[src/rtl/uart_rx_buffered.sv]
// rtl/uart_rx_buffered.sv - 8N1 UART receiver with first-word fall-through byte FIFO
// Framing errors and FIFO overflow are reported as single-cycle pulses.
module uart_rx_buffered #(
    parameter int CLOCK_FREQUENCY_HZ = 12000000,
    parameter int BAUD_RATE          = 9600,
    parameter int FIFO_DEPTH         = 8
) (
    input  logic                                 clock,
    input  logic                                 reset,
    input  logic                                 uart_rx,
    output logic [7:0]                           rx_data,
    output logic                                 rx_valid,
    input  logic                                 rx_ready,
    output logic [$clog2(FIFO_DEPTH+1)-1:0]      fifo_count,
    output logic                                 framing_error,
    output logic                                 overflow,
    output logic                                 busy
);

    localparam int CYCLES_PER_BIT = CLOCK_FREQUENCY_HZ / BAUD_RATE;
    localparam int CNT_W          = (CYCLES_PER_BIT > 1) ? $clog2(CYCLES_PER_BIT) : 1;
    localparam int PTR_W          = (FIFO_DEPTH > 1) ? $clog2(FIFO_DEPTH) : 1;
    localparam int COUNT_W        = $clog2(FIFO_DEPTH + 1);

    localparam logic [CNT_W-1:0]   CNT_LAST = CNT_W'(CYCLES_PER_BIT - 1);
    localparam logic [CNT_W-1:0]   CNT_HALF = CNT_W'(CYCLES_PER_BIT / 2 - 1);
    localparam logic [COUNT_W-1:0] FULL_CNT = COUNT_W'(FIFO_DEPTH);

    if (CYCLES_PER_BIT < 4) begin : g_bad_baud
        $error("uart_rx_buffered: CYCLES_PER_BIT must be >= 4");
    end
    if (FIFO_DEPTH < 2 || (FIFO_DEPTH & (FIFO_DEPTH - 1)) != 0) begin : g_bad_depth
        $error("uart_rx_buffered: FIFO_DEPTH must be a power of 2 and >= 2");
    end

    typedef enum logic [2:0] {
        S_IDLE,
        S_START,
        S_DATA,
        S_STOP,
        S_BREAK
    } state_t;

    logic             rx_meta_q;
    logic             rx_s_q;
    state_t           state_q;
    logic [CNT_W-1:0] cnt_q;
    logic [2:0]       bit_idx_q;
    logic [7:0]       shift_q;
    logic             push_q;
    logic [7:0]       push_data_q;
    logic             framing_error_q;
    logic             overflow_q;

    logic [7:0]         mem_q [FIFO_DEPTH];
    logic [PTR_W-1:0]   wr_ptr_q, wr_ptr_d;
    logic [PTR_W-1:0]   rd_ptr_q, rd_ptr_d;
    logic [COUNT_W-1:0] count_q, count_d;
    logic               full;
    logic               pop;
    logic               push_ok;

    // Preset to idle-high so reset never looks like a start bit.
    always_ff @(posedge clock) begin
        if (reset) begin
            rx_meta_q <= 1'b1;
            rx_s_q    <= 1'b1;
        end else begin
            rx_meta_q <= uart_rx;
            rx_s_q    <= rx_meta_q;
        end
    end

    always_ff @(posedge clock) begin
        if (reset) begin
            state_q         <= S_IDLE;
            cnt_q           <= '0;
            bit_idx_q       <= '0;
            shift_q         <= '0;
            push_q          <= 1'b0;
            push_data_q     <= '0;
            framing_error_q <= 1'b0;
        end else begin
            push_q          <= 1'b0;
            framing_error_q <= 1'b0;
            case (state_q)
                S_IDLE: begin
                    if (!rx_s_q) begin
                        state_q <= S_START;
                        cnt_q   <= '0;
                    end
                end
                S_START: begin
                    if (cnt_q == CNT_HALF) begin
                        cnt_q     <= '0;
                        bit_idx_q <= '0;
                        state_q   <= rx_s_q ? S_IDLE : S_DATA;
                    end else begin
                        cnt_q <= cnt_q + 1'b1;
                    end
                end
                S_DATA: begin
                    if (cnt_q == CNT_LAST) begin
                        cnt_q              <= '0;
                        shift_q[bit_idx_q] <= rx_s_q;
                        if (bit_idx_q == 3'd7) begin
                            state_q <= S_STOP;
                        end else begin
                            bit_idx_q <= bit_idx_q + 1'b1;
                        end
                    end else begin
                        cnt_q <= cnt_q + 1'b1;
                    end
                end
                S_STOP: begin
                    if (cnt_q == CNT_LAST) begin
                        cnt_q <= '0;
                        if (rx_s_q) begin
                            push_q      <= 1'b1;
                            push_data_q <= shift_q;
                            state_q     <= S_IDLE;
                        end else begin
                            framing_error_q <= 1'b1;
                            state_q         <= S_BREAK;
                        end
                    end else begin
                        cnt_q <= cnt_q + 1'b1;
                    end
                end
                S_BREAK: begin
                    if (rx_s_q) begin
                        state_q <= S_IDLE;
                    end
                end
                default: state_q <= S_IDLE;
            endcase
        end
    end

    assign full    = (count_q == FULL_CNT);
    assign pop     = rx_valid && rx_ready;
    assign push_ok = push_q && (!full || pop);

    always_comb begin
        wr_ptr_d = wr_ptr_q;
        rd_ptr_d = rd_ptr_q;
        count_d  = count_q;
        if (push_ok) begin
            wr_ptr_d = wr_ptr_q + 1'b1;
        end
        if (pop) begin
            rd_ptr_d = rd_ptr_q + 1'b1;
        end
        if (push_ok && !pop) begin
            count_d = count_q + 1'b1;
        end else if (pop && !push_ok) begin
            count_d = count_q - 1'b1;
        end
    end

    always_ff @(posedge clock) begin
        if (reset) begin
            wr_ptr_q   <= '0;
            rd_ptr_q   <= '0;
            count_q    <= '0;
            overflow_q <= 1'b0;
        end else begin
            wr_ptr_q   <= wr_ptr_d;
            rd_ptr_q   <= rd_ptr_d;
            count_q    <= count_d;
            overflow_q <= push_q && full && !pop;
        end
    end

    always_ff @(posedge clock) begin
        if (push_ok) begin
            mem_q[wr_ptr_q] <= push_data_q;
        end
    end

    assign rx_valid      = (count_q != '0);
    assign rx_data       = rx_valid ? mem_q[rd_ptr_q] : 8'h00;
    assign fifo_count    = count_q;
    assign framing_error = framing_error_q;
    assign overflow      = overflow_q;
    assign busy          = (state_q != S_IDLE);

endmodule

[config.mk]
export PLATFORM = asap7
export DESIGN_NAME = uart_rx_buffered
export DESIGN_NICKNAME = d
export VERILOG_FILES = /design/src/rtl/uart_rx_buffered.sv
export SDC_FILE = /design/constraint.sdc
export NUM_CORES = 1
export LEC_CHECK = 0
export BUFFER_PORTS_ARGS = -buffer_cell BUFx2_ASAP7_75t_R
export CORE_AREA = 1.5 1.5 18.3 18.5
export CORNER = BC
export CTS_CLUSTER_DIAMETER = 50
export DETAILED_ROUTE_END_ITERATION = 10
export DIE_AREA = 0 0 19.8 20
export PLACE_DENSITY = 0.52
export SLEW_MARGIN = 5
export SYNTH_ARGS = -nofsm -noshare
export SYNTH_HDL_FRONTEND = slang
export SYNTH_SLANG_ARGS = --single-unit
[constraint.sdc]
# times in ps, capacitances in fF
create_clock -name clock -period 290 [get_ports clock]
set_input_delay 29 -clock clock [delete_from_list [all_inputs] [get_ports clock]]
set_output_delay 29 -clock clock [all_outputs]
set_load 0.5 [all_outputs]
# Word-level counts from Yosys, hierarchy flattened
# Memories as Yosys holds them, arrays and structs flattened. A register that Yosys moved wholly into a read port is not among the register bits.
# Index checks and enable logic that the tools add are counted.
[word_totals]
register_bits = 48
ramBits = 64
in_bits = 4
mem_count = 1
[classes]
addsub = 6
n_lt_le_gt_ge = 2
n_eq_ne = 15
mux = 29
bitwise_logic = 2
n_reduce_logical = 24
[mem_list]
columns = ["memory", "words", "width", "read_ports", "rd_ports_with_merged_regs", "write_ports", "line", "text"]
rows = [
  ["mem_q", 8, 8, 1, 1, 1, "55", "logic [7:0] mem_q [FIFO_DEPTH];"],
]
[op_table]
columns = ["operator", "n"]
rows = [
  ["3-bit 2-to-1 mux", 12],
  ["11-bit 2-to-1 mux", 3],
  ["11-bit case mux with 3 select lines", 1],
  ["3-bit case mux with 5 select lines", 1],
  ["2-bit inequality test (second input constant)", 7],
  ["11-bit by 1-bit adder with 11-bit output (second input constant)", 1],
  ["11-bit by 10-bit equality test with 1-bit output (second input constant)", 1],
  ["11-bit equality test (second input constant)", 1],
  ["3-bit by 1-bit adder with 3-bit output (second input constant)", 3],
  ["8-bit bitwise mux", 1],
  ["4-bit 2-to-1 mux", 2],
  ["8-bit 2-to-1 mux", 1],
  ["1-bit logical AND", 7],
  ["3-bit by 2-bit equality test with 1-bit output (second input constant)", 2],
  ["3-bit equality test (second input constant)", 2],
  ["3-bit case mux with 2 select lines", 1],
  ["6-bit AND reduction", 1],
  ["3-bit nonzero test", 2],
  ["1-bit 2-to-1 mux", 5],
  ["4-bit by 1-bit adder with 4-bit output (second input constant)", 1],
  ["4-bit equality test (second input constant)", 1],
  ["3-bit by 4-bit less-than comparator with 1-bit output (second input constant)", 1],
  ["2-bit AND reduction", 2],
  ["4-bit AND reduction", 1],
  ["other kinds (14)", 18],
]

# Depth between registers and ports, before layout
# Gate-level depths: netlist of the first run.
[depth]
ltp_word = 8
mapped_depth = 8
ltp_nobuf = 7

# Worst setup path after synthesis of the first run
# OpenSTA, ideal clock, no wires.
[synth_path]
kind = "flip-flop to flip-flop"
start = "reg count_q[1], in the netlist fifo_count[1]"
end = "reg count_q[2], in the netlist fifo_count[2]"
setup_time_ps = 15.0
t_arrival_ps = 207.7
required_time_ps = 275.0
slack_ps = 67.2
stages_incl_launch_ff = 8
synth_period_minus_slack_ps = 222.8
cell_sequence = "DFFHQNx1 -> AND4x1 -> OA221x2 -> FAx1 -> OR4x1 -> OA21x2 -> XNOR2x2 -> AND2x2"
[synth_between]
elab_chain_cells = 7
word_cells_on_any_way = 15
classes_between = "add/sub (2); eq/ne (1); mux (2); reduce/logical (10)"
[synth_rtl]
columns = ["item", "line", "text"]
rows = [
  ["start: declaration", "58", "logic [COUNT_W-1:0] count_q, count_d;"],
  ["start signal: assignment", "170", "count_q <= count_d;"],
  ["parallel branches: the longest is 7 deep, another holds 4-bit by 1-bit subtractor with 4-bit output", "n/a", ""],
]
# Parallel ways; which one is timed is not known. The select of a mux whose other input is x is not followed.
# A chain may end at the register's enable or synchronous reset.

==> flow_summary.toml, run 1 <==
[run_status]
status = "completed"

[finish]
drive_above_1_share_pct = 35.28
nNetsFinal = 661
nFillCells = 1258
final_util_pct = 32.88
syn_to_final_growth_pct = 10.72
diodes = 0
multiInputGateArea_um2 = 42.46
seq_area_um2 = 33.55

[sta]
period_minus_slack_ps = 265.7
timing.final.crit_share_pct = 91.61
relSlewSlack_pct = 66.42
final.setup.tns_ps = 0
slew_viol_final = 0
setup_viol_count_final = 0
worst_slack_ps = 24.32
worst_slew_pin_slew_ps = 107.5
worst_hold_slack_ps = 8.771
finClkSkew_ps = 4.950
rsz0062_at_grt = "false"
max_freq_mhz = 3764
hold_viol = 0

[detailed_routing]
wl_m3_um = 786
antenna_left = 0
drc_errors = 0
wl_m2_um = 711
drt-initial-drc-count = 163
top_layer = "M5"
wl_m4_um = 99
drtPass1Iterations = 4
vias = 5423
wire_per_inst_um = 2.039
totalWireLength_um = 1617
viasPerCell = 6.839

[critical_path]
worstSetupEndpointType = "primary output"
critPathMaxFanout = 17
cp.arrival_ps = 237
required_ps = 261
startpoint_type = "register"
timing_worst_setup_path_type = "reg -> out"

[die]
die-area_um2 = 396.0
die-height_um = 20
ioPinCount = 20
start_util_pct = 29.69
die_width_um = 19.80
rows = 62
core_um2 = 280.2

[cts]
cts_num_sinks = 115
cts_tree = "done"
cts_buffer_depth = 2
clk_pin_slew_ps = 12
cts_root_buf = "BUFx4"
clk_latency_ps = 62
cts_made_buffers = 17
h-tree-depth = 4

[synth]
synth_area_um2 = 83.21
synth-warning-count = 1
synth-seq-cells = 115
ys_seq_area_share_pct = 40.30
async_reset_ff_share_pct = 0
ys.flop_type = "DFFHQNx1"
syn_avg_cell_area_um2 = 0.1282
synth_nets = 654
synth.distinct_cells = 40
synthCells = 649

[global_routing]
gr-total-overflow = 0
grt_max_degree = 21
grtUsageTotal_pct = 5.033
grt_pass1_wl_um = 2569
first_global_vias = 5026

[flow_run]
max_cap_viol_count = 0

[placed_design]
pre_cts_ws_ps = 46.56
hpwl_um = 1151
port_buffers = 19
routabilityCongestion = 0.5451

[pwr]
peakVddDrop_mv = 6.551
total_power_mw = 1.950
p_leak_nw = 65.31
power-per-cell-area_nw_per_um2 = 21170

[min_path]
min_path_type = "in -> reg"
[per-layer routing]
layer | vias to the layer above | global-route usage (%)
M5 | 0 | 0.9974
M7 | - | 0
M6 | 0 | 0
M2 | 3011 | 11.93
M1 | 2201 | -
M3 | 191 | 9.896
M4 | 20 | 1.651
[stage by stage]
stage | instance area (um2) | cells
after global routing | 92.13 | 793
after floorplan | 83.21 | 649
after global placement | 85.00 | 752
after CTS | 91.71 | 789
final | 92.13 | 793
after detailed placement | 85.00 | 752
[worst max-delay path, stage by stage, from the launching register on]
cell	delay (ps)
DFFHQNx1	37
BUFx3	22
INVx2	23
OA211x2	35
OR3x1	23
AND3x1	13
BUFx2	13
[timing repair]
item / 4_1_cts / 5_1_grt
setup buffers: 0 / 4
setup endpoints to repair: 0 / 8
resized for setup: 0 / 1
hold buffers: 5 / 0
hold endpoints to repair: 5 / 0
[power by group]
group	switching, mW	internal, mW
Combinational	0.207	0.226
Clock	0.282	0.577
Sequential	0.0265	0.631
Total	0.516	1.43
[cell usage after synthesis (2+ instances only)]
| cell | instances | share of area, % |
|---|---|---|
| XOR2x2 | 2 | 0.39 |
| AOI21x1 | 46 | 6.4 |
| INVx1 | 74 | 3.9 |
| AO21x1 | 18 | 1.9 |
| OR5x1 | 2 | 0.28 |
| NOR2x1 | 11 | 1.2 |
| AND4x1 | 8 | 0.98 |
| DFFHQNx1 | 115 | 40 |
| OA31x2 | 2 | 0.53 |
| OA211x2 | 49 | 6.9 |
| OAI21x1 | 3 | 0.42 |
| AND2x2 | 39 | 4.1 |
| OA21x2 | 46 | 5.6 |
| OR4x1 | 6 | 0.74 |
| AND5x1 | 3 | 0.42 |
| BUFx3 | 11 | 1.2 |
| BUFx2 | 33 | 2.9 |
| NAND3x1 | 3 | 0.58 |
| OR3x1 | 25 | 2.6 |
| AND3x1 | 36 | 3.8 |
| AND5x2 | 2 | 0.70 |
| AND2x4 | 2 | 0.35 |
| NAND2x1 | 79 | 8.3 |
| OA22x2 | 2 | 0.35 |
| AND3x2 | 3 | 0.37 |
| XNOR2x2 | 5 | 0.96 |
| OR2x2 | 8 | 0.84 |
| BUFx6f | 3 | 0.53 |
| AO31x2 | 2 | 0.56 |
[cell families after synthesis]
| group | share of synthesized area [%] |
|---|---|
| AO/OA/AOI/OAI | 23.66 |
| XOR/XNOR | 1.559 |
| adder cells (fa/ha/maj) | 0.2453 |
| buffers and inverters | 8.674 |
| flip-flops | 40.30 |
| AND/OR/NAND/NOR | 25.57 |
[area by class of cell]
class | instances | share of cell area (%)
Multi-Input combinational cell | 411 | 46.08
Sequential cell | 115 | 36.41
Clock buffer | 27 | 6.346
Tap cell | 124 | 3.925
Inverter | 75 | 3.592
Timing Repair Buffer | 36 | 3.102
Clock inverter | 5 | 0.5381
[cells in the final DEF, fill, tap and decap left out, types with 3 or more instances in the layout]
cell type / n
AND2x2: 39
AND3x1: 36
AND3x2: 3
AND4x1: 8
AND5x1: 3
AO21x1: 18
AOI21x1: 46
BUFx10: 16
BUFx12: 3
BUFx2: 24
BUFx24: 3
BUFx3: 11
BUFx4f: 4
DFFHQNx1: 114
INVx1: 73
INVx5: 3
NAND2x1: 79
NAND3x1: 3
NOR2x1: 11
OA211x2: 49
OA21x2: 46
OAI21x1: 3
OR2x2: 8
OR3x1: 25
OR4x1: 6
XNOR2x2: 5
[state kept, by name, indices dropped and copies added (netlist names), named ones only]
name           count
rd_ptr_q           3
cnt_q             11
fifo_count         4
framing_error      1
overflow           1
wr_ptr_q           3
bit_idx_q          3
rx_s_q             1
push_data_q        8
shift_q            8
rx_meta_q          1
push_q             1
state_q            3
mem_q             64
[path summary, 6_finish.rpt]
check,from,end,slack [ps],cells past startpoint
setup reg to reg,fifo_count[1],mem_q[5][4],46,4
hold reg to reg,rx_meta_q,rx_s_q,31,1
hold / removal,rx_ready,overflow,9,4
setup / recovery,register,rx_data[5],24,6
Note: power is estimated with default switching activity, not from simulation.
==> run 2: changes to the inputs <==
CORE_AREA = 1.5 1.5 17.1 17.3   (was 1.5 1.5 18.3 18.5)
DIE_AREA = 0 0 18.6 18.8   (was 0 0 19.8 20)
PLACE_DENSITY = 0.58   (was 0.52)
==> run 2 against run 1 <==
  * Fmax increased by 1.1%
  * Flip-flop and latch count unchanged
  * Clock power down 19%
  * Largest power group unchanged
  * Hold slack improved by 2.4 ps
  * Critical endpoint is now rx_data[2]
  * Final area down 1.3%
  * Die area is 12% lower
==> flow_summary.toml, run 2 (synthesis gave the netlist of run 1 again) <==
[sta]
timing.final.crit_share_pct = 90.62
rsz0062_at_grt = "false"
relSlewSlack_pct = 67.57
final.setup.tns_ps = 0
slew_viol_final = 0
finClkSkew_ps = 4.611
worst_slack_ps = 27.19
setup_viol_count_final = 0
max_freq_mhz = 3805
hold_viol = 0
worst_slew_pin_slew_ps = 103.8
period_minus_slack_ps = 262.8

[finish]
drive_above_1_share_pct = 35.13
nNetsFinal = 664
final_common_cell = "DFFHQNx1"
diodes = 0
layout_common_cells = "114 x DFFHQNx1, 79 x NAND2x1, 74 x INVx1, 49 x OA211x2"
largest_reg_flops = 64
regMostFlops = "mem_q"
reg_top3 = "mem_q: 64 flops, cnt_q: 11 flops"
final_util_pct = 37.34
syn_to_final_growth_pct = 9.304

[min_path]
min_path_type = "in -> reg"
min_to = "overflow"
worstHoldStart = "rx_ready"
whs_path_depth = 4

[detailed_routing]
viasPerCell = 6.869
wire_per_inst_um = 1.990
drc_errors = 0
wl_m3_um = 796
totalWireLength_um = 1562
vias = 5392
drt-initial-drc-count = 131
drtPass1Iterations = 3
antenna_left = 0
wl_m4_um = 80
wl_m2_um = 669
top_layer = "M5"

[critical_path]
max_stage_delay_ps = 41
cp_cell_sequence = "BUFx6f > BUFx6f > NAND2x1 > OA211x2 > OR3x1 > AND3x1 > BUFx2"
rr_worst_depth = 4
timing.reg2reg.setup_slack_ps = 47
required_ps = 261
r2r_start = "fifo_count[1]"
r2r-end = "mem_q[5][4]"
startpoint_type = "register"
worstSetupEndpointType = "primary output"
crit_slowest_cell = "DFFHQNx2"
crit_top_cell = "BUFx6f"
timing_worst_setup_path_type = "reg -> out"
cp.arrival_ps = 234
crit_family = "buffers and inverters"
critPathMaxFanout = 17
path_buf_inv = 3

[cts]
clk_pin_slew_ps = 10
cts_made_buffers = 17
h-tree-depth = 4
clk_latency_ps = 62
cts_root_buf = "BUFx4"
cts_resized = 0
cts_buffer_depth = 2
cts_tree = "done"
cts_num_sinks = 115

[pwr]
power-per-cell-area_nw_per_um2 = 19860
total_power_mw = 1.807
peakVddDrop_mv = 5.942
p_leak_nw = 64.46

[global_routing]
grt_max_degree = 24
grtUsageTotal_pct = 5.476
grt_pass1_wl_um = 2454
first_global_vias = 5061
gr-total-overflow = 0

[placed_design]
hpwl_um = 1107
pre_cts_ws_ps = 47.35
routabilityCongestion = 0.5322
port_buffers = 19

[die]
start_util_pct = 34.17
ioPinCount = 20
die-height_um = 18.80
die_width_um = 18.60
rows = 58
core_um2 = 243.5
die-area_um2 = 349.7

[flow_run]
max_cap_viol_count = 0

[run_status]
status = "completed"
[run 2: routing by layer]
layer | vias to the layer above | GRT usage, %
M1 | 2203 | -
M2 | 2994 | 12.51
M3 | 171 | 11.23
M4 | 24 | 1.749
M5 | 0 | 1.114
M6 | 0 | 0
M7 | - | 0
[run 2: how the worst max path moves through the flow]
stage	start	depth (start not counted)	slack, ps	to
6_report	register	7	27	rx_data[2]
5_1_grt	register	7	20	rx_data[0]
4_1_cts	register	6	7	rx_data[2]
3_5_place_dp	fifo_count[1]	4	47	mem_q[3][5]
3_3_place_gp	fifo_count[1]	4	52	mem_q[3][6]
2_1_floorplan	fifo_count[1]	7	67	fifo_count[2]
[run 2: stage by stage]
step	std cells	area (um2)	hold slack, ps
floorplan	649	83.21	30.38
global placement	743	84.86	30.64
detailed placement	743	84.86	30.64
CTS	778	90.28	9.501
global route	785	90.95	10.26
finish	785	90.95	11.16
[run 2: worst reg2reg max path: cells and delay by family (launching register included)]
| kind | cells | stage delay [ps] |
|---|---|---|
| simple gates | 2 | 101 |
| compound gates | 2 | 78 |
| flops | 1 | 55 |
[run 2: what timing repair did]
item                                    4_1_cts  5_1_grt
endpoints found under the hold margin         4        0
hold buffers                                  6        0
setup buffers                                 0        7
endpoints found under the setup margin        0        5
[run 2: final cells by class]
type	count	area, um2
well taps	116	3.383
inverters	75	3.295
flip-flops and latches	115	33.55
multi-input cells	411	42.46
clock buffers	27	4.841
clock inverters	2	0.1458
fillers	1139	152.6
repair buffers	39	3.281
[run 2: where the power goes]
part	switching [mW]	internal (mW)
Clock	0.247	0.452
Sequential	0.0261	0.632
Combinational	0.212	0.238
Total	0.485	1.32
